===== config.mk =====
export PLATFORM = asap7
export DESIGN_NAME = f11_svc_flat
export DESIGN_NICKNAME = d
export VERILOG_FILES = /design/src/rtl/f11_svc_if.sv /design/src/rtl/f11_svc.sv /design/src/flat_wrapper.sv
export SDC_FILE = /design/constraint.sdc
export NUM_CORES = 1
export LEC_CHECK = 0
export BUFFER_PORTS_ARGS = -buffer_cell BUFx2_ASAP7_75t_R
export CAP_MARGIN = 20
export CORE_MARGIN = 1
export CORE_UTILIZATION = 45
export CORNER = TC
export DETAILED_ROUTE_END_ITERATION = 16
export GPL_ROUTABILITY_DRIVEN = 0
export HOLD_SLACK_MARGIN = 3.0
export PLACE_DENSITY_LB_ADDON = 0.08
export SYNTH_ARGS = -nofsm -noshare
export SYNTH_HDL_FRONTEND = slang
export SYNTH_SLANG_ARGS = --single-unit

===== constraint.sdc =====
# times in ps, capacitances in fF
create_clock -name pin_clk -period 260 [get_ports pin_clk]
set_input_delay 13 -clock pin_clk [delete_from_list [all_inputs] [get_ports pin_clk]]
set_output_delay 13 -clock pin_clk [all_outputs]
set_load 0.5 [all_outputs]

===== src/rtl/f11_svc_if.sv =====
`default_nettype none
// +--------------------------------------------------------------------------+
// | Module      : f11_svc_if                                                 |
// | Description : Board-side request/status bundle of the F-11 service word  |
// |               generator; slave = generator, master = board/control side. |
// | Revision    : 1.0  initial release                                       |
// +--------------------------------------------------------------------------+
interface f11_svc_if;
   logic        pin_mce_p;
   logic        pin_mce_n;
   logic [3:0]  pin_irq;
   logic        pin_evnt;
   logic        pin_evnt_ack;
   logic        pin_aclo;
   logic        pin_dclo;
   logic        pin_halt;
   logic        pin_ccerr;
   logic        pin_mmu_abt;
   logic        pin_parerr;
   logic        pin_bsy;
   logic        pin_rply;
   logic        pin_err_clr;
   logic [12:0] pin_svc;

   modport slave (
      input  pin_mce_p, pin_mce_n, pin_irq, pin_evnt, pin_evnt_ack,
             pin_aclo, pin_dclo, pin_halt, pin_ccerr, pin_mmu_abt,
             pin_parerr, pin_bsy, pin_rply, pin_err_clr,
      output pin_svc
   );

   modport master (
      output pin_mce_p, pin_mce_n, pin_irq, pin_evnt, pin_evnt_ack,
             pin_aclo, pin_dclo, pin_halt, pin_ccerr, pin_mmu_abt,
             pin_parerr, pin_bsy, pin_rply, pin_err_clr,
      input  pin_svc
   );
endinterface
`default_nettype wire


===== src/rtl/f11_svc.sv =====
`default_nettype none
// +--------------------------------------------------------------------------+
// | Module      : f11_svc                                                    |
// | Description : F-11 service word generator: synchronizes board requests,  |
// |               latches sticky errors/events, registers word on mce_n.     |
// | Revision    : 1.0  initial release                                       |
// +--------------------------------------------------------------------------+
module f11_svc #(
   parameter int TOUT_CYCLES = 64
) (
   input  wire logic  pin_clk,
   input  wire logic  pin_rst,
   f11_svc_if.slave   bus
);

   localparam int             CW         = $clog2(TOUT_CYCLES) + 1;
   localparam logic [CW-1:0]  C_TOUT_MAX = CW'(TOUT_CYCLES - 1);
   localparam logic [12:0]    C_SVR_RST  = 13'h001C;

   logic [3:0]    irq_s1_q, irq_s2_q;
   logic          evnt_s1_q, evnt_s2_q, evnt_h_q;
   logic          aclo_s1_q, aclo_s2_q;
   logic          dclo_s1_q, dclo_s2_q;
   logic          halt_s1_q, halt_s2_q;
   logic          rply_s1_q, rply_s2_q;

   logic          evt_q, evt_d;
   logic          tout_q, tout_d;
   logic          par_q, par_d;
   logic [CW-1:0] cnt_q, cnt_d;
   logic [12:0]   svr_q, svr_d;

   logic          w_evt_edge;
   logic          w_counting;
   logic          w_tout_set;
   logic          w_unused;

   always_ff @(posedge pin_clk or posedge pin_rst) begin
      if (pin_rst) begin
         irq_s1_q  <= 4'b0000;
         irq_s2_q  <= 4'b0000;
         evnt_s1_q <= 1'b0;
         evnt_s2_q <= 1'b0;
         evnt_h_q  <= 1'b0;
         aclo_s1_q <= 1'b1;
         aclo_s2_q <= 1'b1;
         dclo_s1_q <= 1'b1;
         dclo_s2_q <= 1'b1;
         halt_s1_q <= 1'b0;
         halt_s2_q <= 1'b0;
         rply_s1_q <= 1'b0;
         rply_s2_q <= 1'b0;
      end else begin
         irq_s1_q  <= bus.pin_irq;
         irq_s2_q  <= irq_s1_q;
         evnt_s1_q <= bus.pin_evnt;
         evnt_s2_q <= evnt_s1_q;
         evnt_h_q  <= evnt_s2_q;
         aclo_s1_q <= bus.pin_aclo;
         aclo_s2_q <= aclo_s1_q;
         dclo_s1_q <= bus.pin_dclo;
         dclo_s2_q <= dclo_s1_q;
         halt_s1_q <= bus.pin_halt;
         halt_s2_q <= halt_s1_q;
         rply_s1_q <= bus.pin_rply;
         rply_s2_q <= rply_s1_q;
      end
   end

   assign w_evt_edge = evnt_s2_q & ~evnt_h_q;
   assign w_counting = bus.pin_bsy & ~rply_s2_q;
   assign w_tout_set = w_counting & (cnt_q == C_TOUT_MAX);
   assign w_unused   = bus.pin_mce_p;

   // Sticky latches: a set on the same clock as a clear always wins.
   always_comb begin
      evt_d  = w_evt_edge | (evt_q & ~(bus.pin_evnt_ack & bus.pin_mce_n));
      tout_d = w_tout_set | (tout_q & ~(bus.pin_err_clr & bus.pin_mce_n));
      par_d  = bus.pin_parerr | (par_q & ~(bus.pin_err_clr & bus.pin_mce_n));

      cnt_d = cnt_q;
      if (!w_counting) begin
         cnt_d = '0;
      end else if (cnt_q != C_TOUT_MAX) begin
         cnt_d = cnt_q + 1'b1;
      end

      svr_d = svr_q;
      if (bus.pin_mce_n) begin
         svr_d = {evt_q, irq_s2_q[0], irq_s2_q[1], irq_s2_q[2], irq_s2_q[3],
                  ~aclo_s2_q, 1'b0, halt_s2_q, ~bus.pin_ccerr,
                  ~bus.pin_mmu_abt, ~par_q, tout_q, ~dclo_s2_q};
      end
   end

   always_ff @(posedge pin_clk or posedge pin_rst) begin
      if (pin_rst) begin
         evt_q  <= 1'b0;
         tout_q <= 1'b0;
         par_q  <= 1'b0;
         cnt_q  <= '0;
         svr_q  <= C_SVR_RST;
      end else begin
         evt_q  <= evt_d;
         tout_q <= tout_d;
         par_q  <= par_d;
         cnt_q  <= cnt_d;
         svr_q  <= svr_d;
      end
   end

   assign bus.pin_svc = svr_q;

endmodule
`default_nettype wire


===== src/flat_wrapper.sv =====
// flat-port wrapper written by rule: the top's interface ports become plain ports
module f11_svc_flat 
#(
   parameter int TOUT_CYCLES = 64
)
  (pin_clk, pin_rst, bus_pin_mce_p, bus_pin_mce_n, bus_pin_irq, bus_pin_evnt, bus_pin_evnt_ack, bus_pin_aclo, bus_pin_dclo, bus_pin_halt, bus_pin_ccerr, bus_pin_mmu_abt, bus_pin_parerr, bus_pin_bsy, bus_pin_rply, bus_pin_err_clr, bus_pin_svc);
  f11_svc_if bus_i ();
  input  wire logic pin_clk;
  input  wire logic pin_rst;
  input wire logic [$bits(bus_i.pin_mce_p)-1:0] bus_pin_mce_p;
  input wire logic [$bits(bus_i.pin_mce_n)-1:0] bus_pin_mce_n;
  input wire logic [$bits(bus_i.pin_irq)-1:0] bus_pin_irq;
  input wire logic [$bits(bus_i.pin_evnt)-1:0] bus_pin_evnt;
  input wire logic [$bits(bus_i.pin_evnt_ack)-1:0] bus_pin_evnt_ack;
  input wire logic [$bits(bus_i.pin_aclo)-1:0] bus_pin_aclo;
  input wire logic [$bits(bus_i.pin_dclo)-1:0] bus_pin_dclo;
  input wire logic [$bits(bus_i.pin_halt)-1:0] bus_pin_halt;
  input wire logic [$bits(bus_i.pin_ccerr)-1:0] bus_pin_ccerr;
  input wire logic [$bits(bus_i.pin_mmu_abt)-1:0] bus_pin_mmu_abt;
  input wire logic [$bits(bus_i.pin_parerr)-1:0] bus_pin_parerr;
  input wire logic [$bits(bus_i.pin_bsy)-1:0] bus_pin_bsy;
  input wire logic [$bits(bus_i.pin_rply)-1:0] bus_pin_rply;
  input wire logic [$bits(bus_i.pin_err_clr)-1:0] bus_pin_err_clr;
  output wire logic [$bits(bus_i.pin_svc)-1:0] bus_pin_svc;
  assign bus_i.pin_mce_p = bus_pin_mce_p;
  assign bus_i.pin_mce_n = bus_pin_mce_n;
  assign bus_i.pin_irq = bus_pin_irq;
  assign bus_i.pin_evnt = bus_pin_evnt;
  assign bus_i.pin_evnt_ack = bus_pin_evnt_ack;
  assign bus_i.pin_aclo = bus_pin_aclo;
  assign bus_i.pin_dclo = bus_pin_dclo;
  assign bus_i.pin_halt = bus_pin_halt;
  assign bus_i.pin_ccerr = bus_pin_ccerr;
  assign bus_i.pin_mmu_abt = bus_pin_mmu_abt;
  assign bus_i.pin_parerr = bus_pin_parerr;
  assign bus_i.pin_bsy = bus_pin_bsy;
  assign bus_i.pin_rply = bus_pin_rply;
  assign bus_i.pin_err_clr = bus_pin_err_clr;
  assign bus_pin_svc = bus_i.pin_svc;
  f11_svc #(.TOUT_CYCLES(TOUT_CYCLES)) u_core (.pin_clk(pin_clk), .pin_rst(pin_rst), .bus(bus_i));
endmodule

# [Word level (Yosys, flattened, before mapping)]
# Index checks and enable logic that the tools add are counted.
[word_totals] register_bits=41 inputBits=19 output_inout_bits=13 word_cells=44
[op_classes] addsub=1 n_eq_ne=3 mux=2 n_bitwise=20
[op_table] op="$mux W7" n=2
[op_table] op="$not A1 Y1" n=9
[op_table] op="$and A1 B1 Y1" n=8
[op_table] op="$add A7 B1 Y7 const B" n=1
[op_table] op="$eq A7 B6 Y1 const B" n=1
[op_table] op="$ne A7 B6 Y1 const B" n=1
[op_table] op="$or A1 B1 Y1" n=3
[op_table] op="$ne A2 B2 Y1 const B" n=1

# [Longest topological paths before layout]
# Gate-level depths: netlist (run 1).
[depth] word_depth=4 ltp_mapped=4 mapped_depth_nobuf=3

# [Least setup slack after synthesis (run 1)]
# No wires, ideal clock.
[synth_timing] path_kind="register to register" from="register u_core.cnt_q[0]" to="register u_core.cnt_q[5]" setup_time_ps=19.7 arrival_ps=175.0 required_ps=240.3 slack_ps=65.3 stages_incl_launch_ff=4 path_buffers=0 period_less_slack_ps=194.7 path_cell_list="DFFASRHQNx1 OR5x1 NAND2x1 AND3x2"
[synth_between] elab_chain_cells=3 elab_cells_between_ends=5 classes_between="1 x add/sub; 2 x eq/ne; 2 x mux"
[synth_lines] item="from (decl)" line="f11_svc.sv:30" rtl="logic [CW-1:0] cnt_q, cnt_d;"
[synth_lines] item="from (signal assigned)" line="f11_svc.sv:107" rtl="cnt_q <= cnt_d;"
[synth_lines] item="$add A7 B1 Y7" line="f11_svc.sv:85" rtl="cnt_d = cnt_q + 1'b1;"
[synth_lines] item="$mux W7" line="f11_svc.sv:84" rtl="end else if (cnt_q != C_TOUT_MAX) begin"
[synth_lines] item="$mux W7" line="f11_svc.sv:82" rtl="if (!w_counting) begin"
# Several ways; a longest one is shown, not always the timed one. The select of a mux whose other input is x is not followed.
# A chain may end at the register's enable or synchronous reset.

# [Final worst setup path (run 1)]
[layout_timing] from="register u_core.cnt_q[0]" to="register u_core.tout_q"
[layout_between] elab_chain_cells=3
[layout_lines] item="$eq A7 B6 Y1" line="f11_svc.sv:72" rtl="assign w_tout_set = w_counting & (cnt_q == C_TOUT_MAX);"
[layout_lines] item="$and A1 B1 Y1" line="f11_svc.sv:72"
[layout_lines] item="$or A1 B1 Y1" line="f11_svc.sv:78" rtl="tout_d = w_tout_set | (tout_q & ~(bus.pin_err_clr & bus.pin_mce_n));"
[layout_lines] item="net u_core.tout_d" line="f11_svc.sv:28" rtl="logic tout_q, tout_d;"
[layout_lines] item="to (signal assigned)" line="f11_svc.sv:105" rtl="tout_q <= tout_d;"
[layout_lines] item="to (decl)" line="f11_svc.sv:28"
# The timed path passes the listed nets, and every way through them passes these cells.

==> results.yml, run 1 <==
status:
  status: "completed"
pwr:
  power_leakage_nw: 18.6
  max-vdd-ir-drop_mv: 2.22
  powerDensity_nw_per_um2: 9450
logic_synthesis:
  ys_seq_area_frac: 0.698
  syn_inst: 126
  yosysWarnings: 1
  synth_cell_type_count: 22
  synth-seq-cells: 41
  syn_area_per_cell_um2: 0.177
  synthesis.area_um2: 22.3
clock_tree:
  cts_buffers: 5
  hold_buffers: 41
  cts_tree: "done"
  cts_resized: 0
  cts_root_buf: "BUFx2"
  cts_buffer_depth: 2
  clkLatencyLatePin_ps: 53
  cts_setup_buffers: 0
  clock-sinks: 41
  clk_transition_reported_paths_ps: 33
  htreeDepth: 2
global_route:
  grt_max_degree: 27
  grt_pass1_vias: 1495
  grtUsageTotal: 0.0626
  grt_overflow_total: 0
  grt_pass1_wl_um: 621
worst_setup_path:
  crit_type: "flop to flop"
  path_cells: "NOR3x1 > AND4x1 > AO32x1 > BUFx2"
  r2r-start: "u_core.cnt_q[0]"
  worst_ep_arrival_time_ps: 263
  start_kind: "flop"
  crit_path_start: "u_core.cnt_q[0]"
  crit_buf_inv: 1
  r2r_slack_ps: 34
  cp_max_fo: 6
  crit_family: "flip-flops"
  cp.depth: 4
  endpoint: "u_core.tout_q"
  reg2reg_to: "u_core.tout_q"
  crit_required_ps: 297
  worst-r2r-cell-count: 4
  max_stage_delay_ps: 85
  endpoint_kind: "flop"
  critPathSlowestCell: "DFFASRHQNx1"
route:
  wl_m3_um: 181
  dr_total_vias: 1513
  vias_per_cell: 5.15
  wl_m2_um: 126
  drt-initial-drc-count: 11
  antenna_left: 0
  wire_per_inst_um: 1.22
  m4_wirelength_um: 37
  dr.pass1.iters: 3
  drc: 0
  drt-total-wl_um: 359
die:
  rows: 25
  die-area_um2: 81.6
  start_util: 0.474
  fp.dieH_um: 9.04
  ios: 32
  die_w_um: 9.04
  core_um2: 47.0
finish:
  layout.cells.non_filler: 294
  nFillCells: 239
  final_common_cell: "BUFx2"
  diodes: 0
  area_growth_pct: 40.5
  final_core_util: 0.666
  layout_common_cells: "BUFx2, DFFASRHQNx1, TIEHIx1, INVx1, OA21x2"
  fin_area_um2: 31.3
  layout.nets: 263
  layout-drive-gt1-share: 0.430
sta:
  fin_worst_skew_ps: 4.70
  finalSetupViolCount: 0
  worst_pin_slew_ps: 170
  rsz0062_at_grt: "false"
  finalSetupTns_ps: 0
  setup_ws_ps: 34.5
  fmax_mhz: 4430
  slew_viol_final: 0
  max_slew_margin: 0.469
  finalCritPeriodShare: 0.867
  period_needed_ps: 226
  hold_viol: 0
placement:
  place_ws_ps: 56.9
  post-dp-hpwl_um: 247
  dpl-instance-area_um2: 27.6
  post-place-cells: 244
  portBuffers: 29
hold_path:
  hold_path.class: "input pin to flop"
job:
  max_cap_violations: 0
[layer usage]
metal	share of wire	track usage
M2	0.35	0.129
M3	0.50	0.125
M4	0.10	0.0307
M5	0.036	0.0240
M6	0	0
M7	0	0
[worst min path at each step]
| stage | start | endpoint | slack [ps] | cells past startpoint |
|---|---|---|---|---|
| after floorplan | bus_pin_aclo | u_core.aclo_s1_q | 3 | 0 |
| after global placement | bus_pin_evnt | u_core.evnt_s1_q | 18 | 1 |
| after detailed placement | bus_pin_irq[2] | u_core.irq_s1_q[2] | 18 | 1 |
| after CTS | bus_pin_irq[3] | u_core.irq_s1_q[3] | 4 | 4 |
| after global routing | bus_pin_irq[0] | u_core.irq_s1_q[0] | 3 | 4 |
| final | bus_pin_mmu_abt | u_core.bus.pin_svc[3] | 6 | 5 |
[stage by stage]
step	power (mW)	hold slack (ps)
2_1_floorplan	0.186	2.62
3_3_place_gp	0.198	18.4
3_5_place_dp	0.199	18.5
4_1_cts	0.296	4.08
5_1_grt	0.305	3.18
6_report	0.296	5.53
[final cells by class]
class | instances | area (um2) | share of cell area
clock buffers | 7 | 0.612 | 0.0196
inverters | 29 | 1.27 | 0.0405
multi-input cells | 50 | 5.07 | 0.162
flip-flops and latches | 41 | 15.5 | 0.497
well taps | 50 | 1.46 | 0.0466
tie cells | 42 | 1.84 | 0.0587
repair buffers | 75 | 5.51 | 0.176
[synthesized netlist by cell type]
cell type    instances  area [um2]
AND2x2               1      0.0875
AND3x2               1       0.102
AND4x1               1       0.102
AO21x1               2       0.175
AO32x1               1       0.117
AOI21x1              1       0.117
BUFx2                3       0.219
BUFx3                1      0.0875
DFFASRHQNx1         41        15.5
INVx1               29        1.27
NAND2x1             14        1.22
NOR2x1               2       0.175
NOR3x1               1       0.160
OA211x2              2       0.233
OA21x2              17        1.74
OAI21x1              2       0.233
OR3x1                2       0.175
OR5x1                1       0.117
TIEHIx1              1      0.0437
TIELOx1              1      0.0437
XNOR2x2              1       0.160
XOR2x2               1       0.160
[report_power, final]
| part | internal, mW | leakage, nW | switching [mW] |
|---|---|---|---|
| Sequential | 0.152 | 7.17 | 0.00452 |
| Combinational | 0.0253 | 10.8 | 0.0232 |
| Clock | 0.0363 | 0.648 | 0.0546 |
[worst reg2reg max path, stage by stage, from the launching register on]
cell and delay, ps:
DFFASRHQNx1 85, NOR3x1 30, AND4x1 49, AO32x1 29, BUFx2 18
[sequential cells by signal, summed over array words and instances (netlist names)]
signal / cells
u_core.irq_s1_q: 4
u_core.evnt_h_q: 1
u_core.bus.pin_svc: 12
u_core.evnt_s2_q: 1
u_core.rply_s1_q: 1
u_core.tout_q: 1
u_core.cnt_q: 7
u_core.aclo_s1_q: 1
u_core.halt_s2_q: 1
u_core.aclo_s2_q: 1
u_core.evt_q: 1
u_core.halt_s1_q: 1
u_core.rply_s2_q: 1
u_core.irq_s2_q: 4
u_core.dclo_s1_q: 1
u_core.par_q: 1
u_core.evnt_s1_q: 1
u_core.dclo_s2_q: 1
[kinds of logic after synthesis]
family,share of synthesized area
flip-flops,0.698
AO/OA/AOI/OAI,0.117
buffers and inverters,0.0707
AND/OR/NAND/NOR,0.0962
other,0.00393
XOR/XNOR,0.0144
(Power assumes the default switching activity.)
==> run 2, diff against run 1 <==
Settings changed: PLACE_DENSITY set to 0.68, PLACE_DENSITY_LB_ADDON 0.08 to not set.
==> results.yml, run 2 (same netlist as run 1, synthesis figures left out) <==
status:
  status: "completed"
sta:
  finalCritPeriodShare: 0.861
  finalSetupViolCount: 0
  setup_ws_ps: 36.2
  fin_worst_skew_ps: 5.52
  worst_pin_slew_ps: 142
  slew_viol_final: 0
  rsz0062_at_grt: "false"
  whs_ps: 7.36
  fmax_mhz: 4470
  period_needed_ps: 224
  max_slew_margin: 0.557
  hold_viol: 0
  finalSetupTns_ps: 0
global_route:
  top_usage_layer: "M3"
  grt_overflow_total: 0
  grt_pass1_vias: 1502
  grtUsageTotal: 0.0643
  grt_pass1_wl_um: 634
  grt_use_m2: 0.108
  gr-usage-m3: 0.146
  grtUsagem4: 0.0302
  grt_max_degree: 32
finish:
  layout_common_cells: "BUFx2, DFFASRHQNx1, TIEHIx1, INVx1, OA21x2"
  nFillCells: 245
  largest_reg_flops: 12
  final_core_util: 0.681
  final_common_cell: "BUFx2"
  diodes: 0
  layout.nets: 270
  area_growth_pct: 43.8
  layout-drive-gt1-share: 0.452
clock_tree:
  htreeDepth: 2
  cts_root_buf: "BUFx2"
  cts_setup_buffers: 0
  clk_transition_reported_paths_ps: 36
  hold_buffers: 50
  cts_buffer_depth: 2
  clkLatencyLatePin_ps: 54
  cts_resized: 0
  cts_buffers: 5
  cts_tree: "done"
  clock-sinks: 41
pwr:
  max-vdd-ir-drop_mv: 2.73
  total_power_mw: 0.318
  power.share.clock: 0.352
  comb_power_share: 0.157
  p_int_mw: 0.229
  netSwitchingPower_mw: 0.0890
  pwr-share-seq: 0.491
  powerDensity_nw_per_um2: 9940
  power_leakage_nw: 19.5
  swShare: 0.280
die:
  core_um2: 47.0
  die_w_um: 9.04
  ios: 32
  die-area_um2: 81.6
  rows: 25
  start_util: 0.474
  fp.dieH_um: 9.04
hold_path:
  hold_depth: 5
  whs_endpoint: "u_core.bus.pin_svc[3]"
  holdCritStartpoint: "bus_pin_mmu_abt"
  hold_path.class: "input pin to flop"
placement:
  portBuffers: 29
  post-dp-hpwl_um: 241
  place_ws_ps: 54.0
route:
  drt-total-wl_um: 379
  dr.pass1.iters: 4
  drc: 0
  drt-initial-drc-count: 35
  dr_total_vias: 1512
  vias_per_cell: 5.01
  wire_per_inst_um: 1.25
  antenna_left: 0
job:
  max_cap_violations: 0
worst_setup_path:
  endpoint_kind: "flop"
  crit_required_ps: 301
  r2r-start: "u_core.cnt_q[0]"
  worst_ep_arrival_time_ps: 265
  worst-r2r-cell-count: 4
  crit_type: "flop to flop"
  start_kind: "flop"
  cp_max_fo: 6
  reg2reg_to: "u_core.tout_q"
  r2r_slack_ps: 36
## run 2: changes by cell type in the layout (fill, tap and decap cells not counted), sizes merged
| cell | before | now |
|---|---|---|
| BUF | 82 | 89 |
| INV | 29 | 30 |
## run 2: critical path, cell delays in order (launching register included)
cell         delay (ps)
DFFASRHQNx1          87
NOR3x1               30
AND4x1               47
AO32x1               28
BUFx2                18
## run 2: power groups by stage
stage	Combinational [mW]	Sequential, mW	Clock, mW
after floorplan	0.0250	0.161	0
after global placement	0.0361	0.161	0
after detailed placement	0.0369	0.161	0
after CTS	0.0492	0.156	0.114
after global routing	0.0533	0.157	0.119
final	0.0501	0.156	0.112
## run 2: worst max path at each step
stage                                from               to  slack, ps
after floorplan           u_core.cnt_q[0]  u_core.cnt_q[5]         65
after global placement    u_core.cnt_q[0]    u_core.tout_q         57
after detailed placement  u_core.cnt_q[0]  u_core.cnt_q[5]         54
after CTS                 u_core.cnt_q[0]    u_core.tout_q         35
after global routing      u_core.cnt_q[0]    u_core.tout_q         27
final                     u_core.cnt_q[0]    u_core.tout_q         36
## run 2: final cells by class
cell class / instances / area [um2] / area share
Multi-Input combinational cell: 50 / 5.07 / 0.158
Inverter: 29 / 1.28 / 0.0401
Clock buffer: 7 / 0.744 / 0.0232
Tap cell: 50 / 1.46 / 0.0455
Clock inverter: 1 / 0.102 / 0.00319
Tie cell: 42 / 1.84 / 0.0574
Timing Repair Buffer: 82 / 5.99 / 0.187
Sequential cell: 41 / 15.5 / 0.485
## run 2: metal layers
metal,part of all wire,up-vias,wire (um)
M1,-,588,-
M5,0.055,0,21
M2,0.29,830,109
M6,0,0,0
M4,0.095,24,36
M7,0,-,0
M3,0.56,70,211
## run 2: through the flow
step / area [um2] / std cells
3_5_place_dp: 27.4 / 242
6_report: 32.0 / 302
2_1_floorplan: 24.0 / 166
3_3_place_gp: 27.4 / 242
5_1_grt: 32.0 / 302
4_1_cts: 31.9 / 300
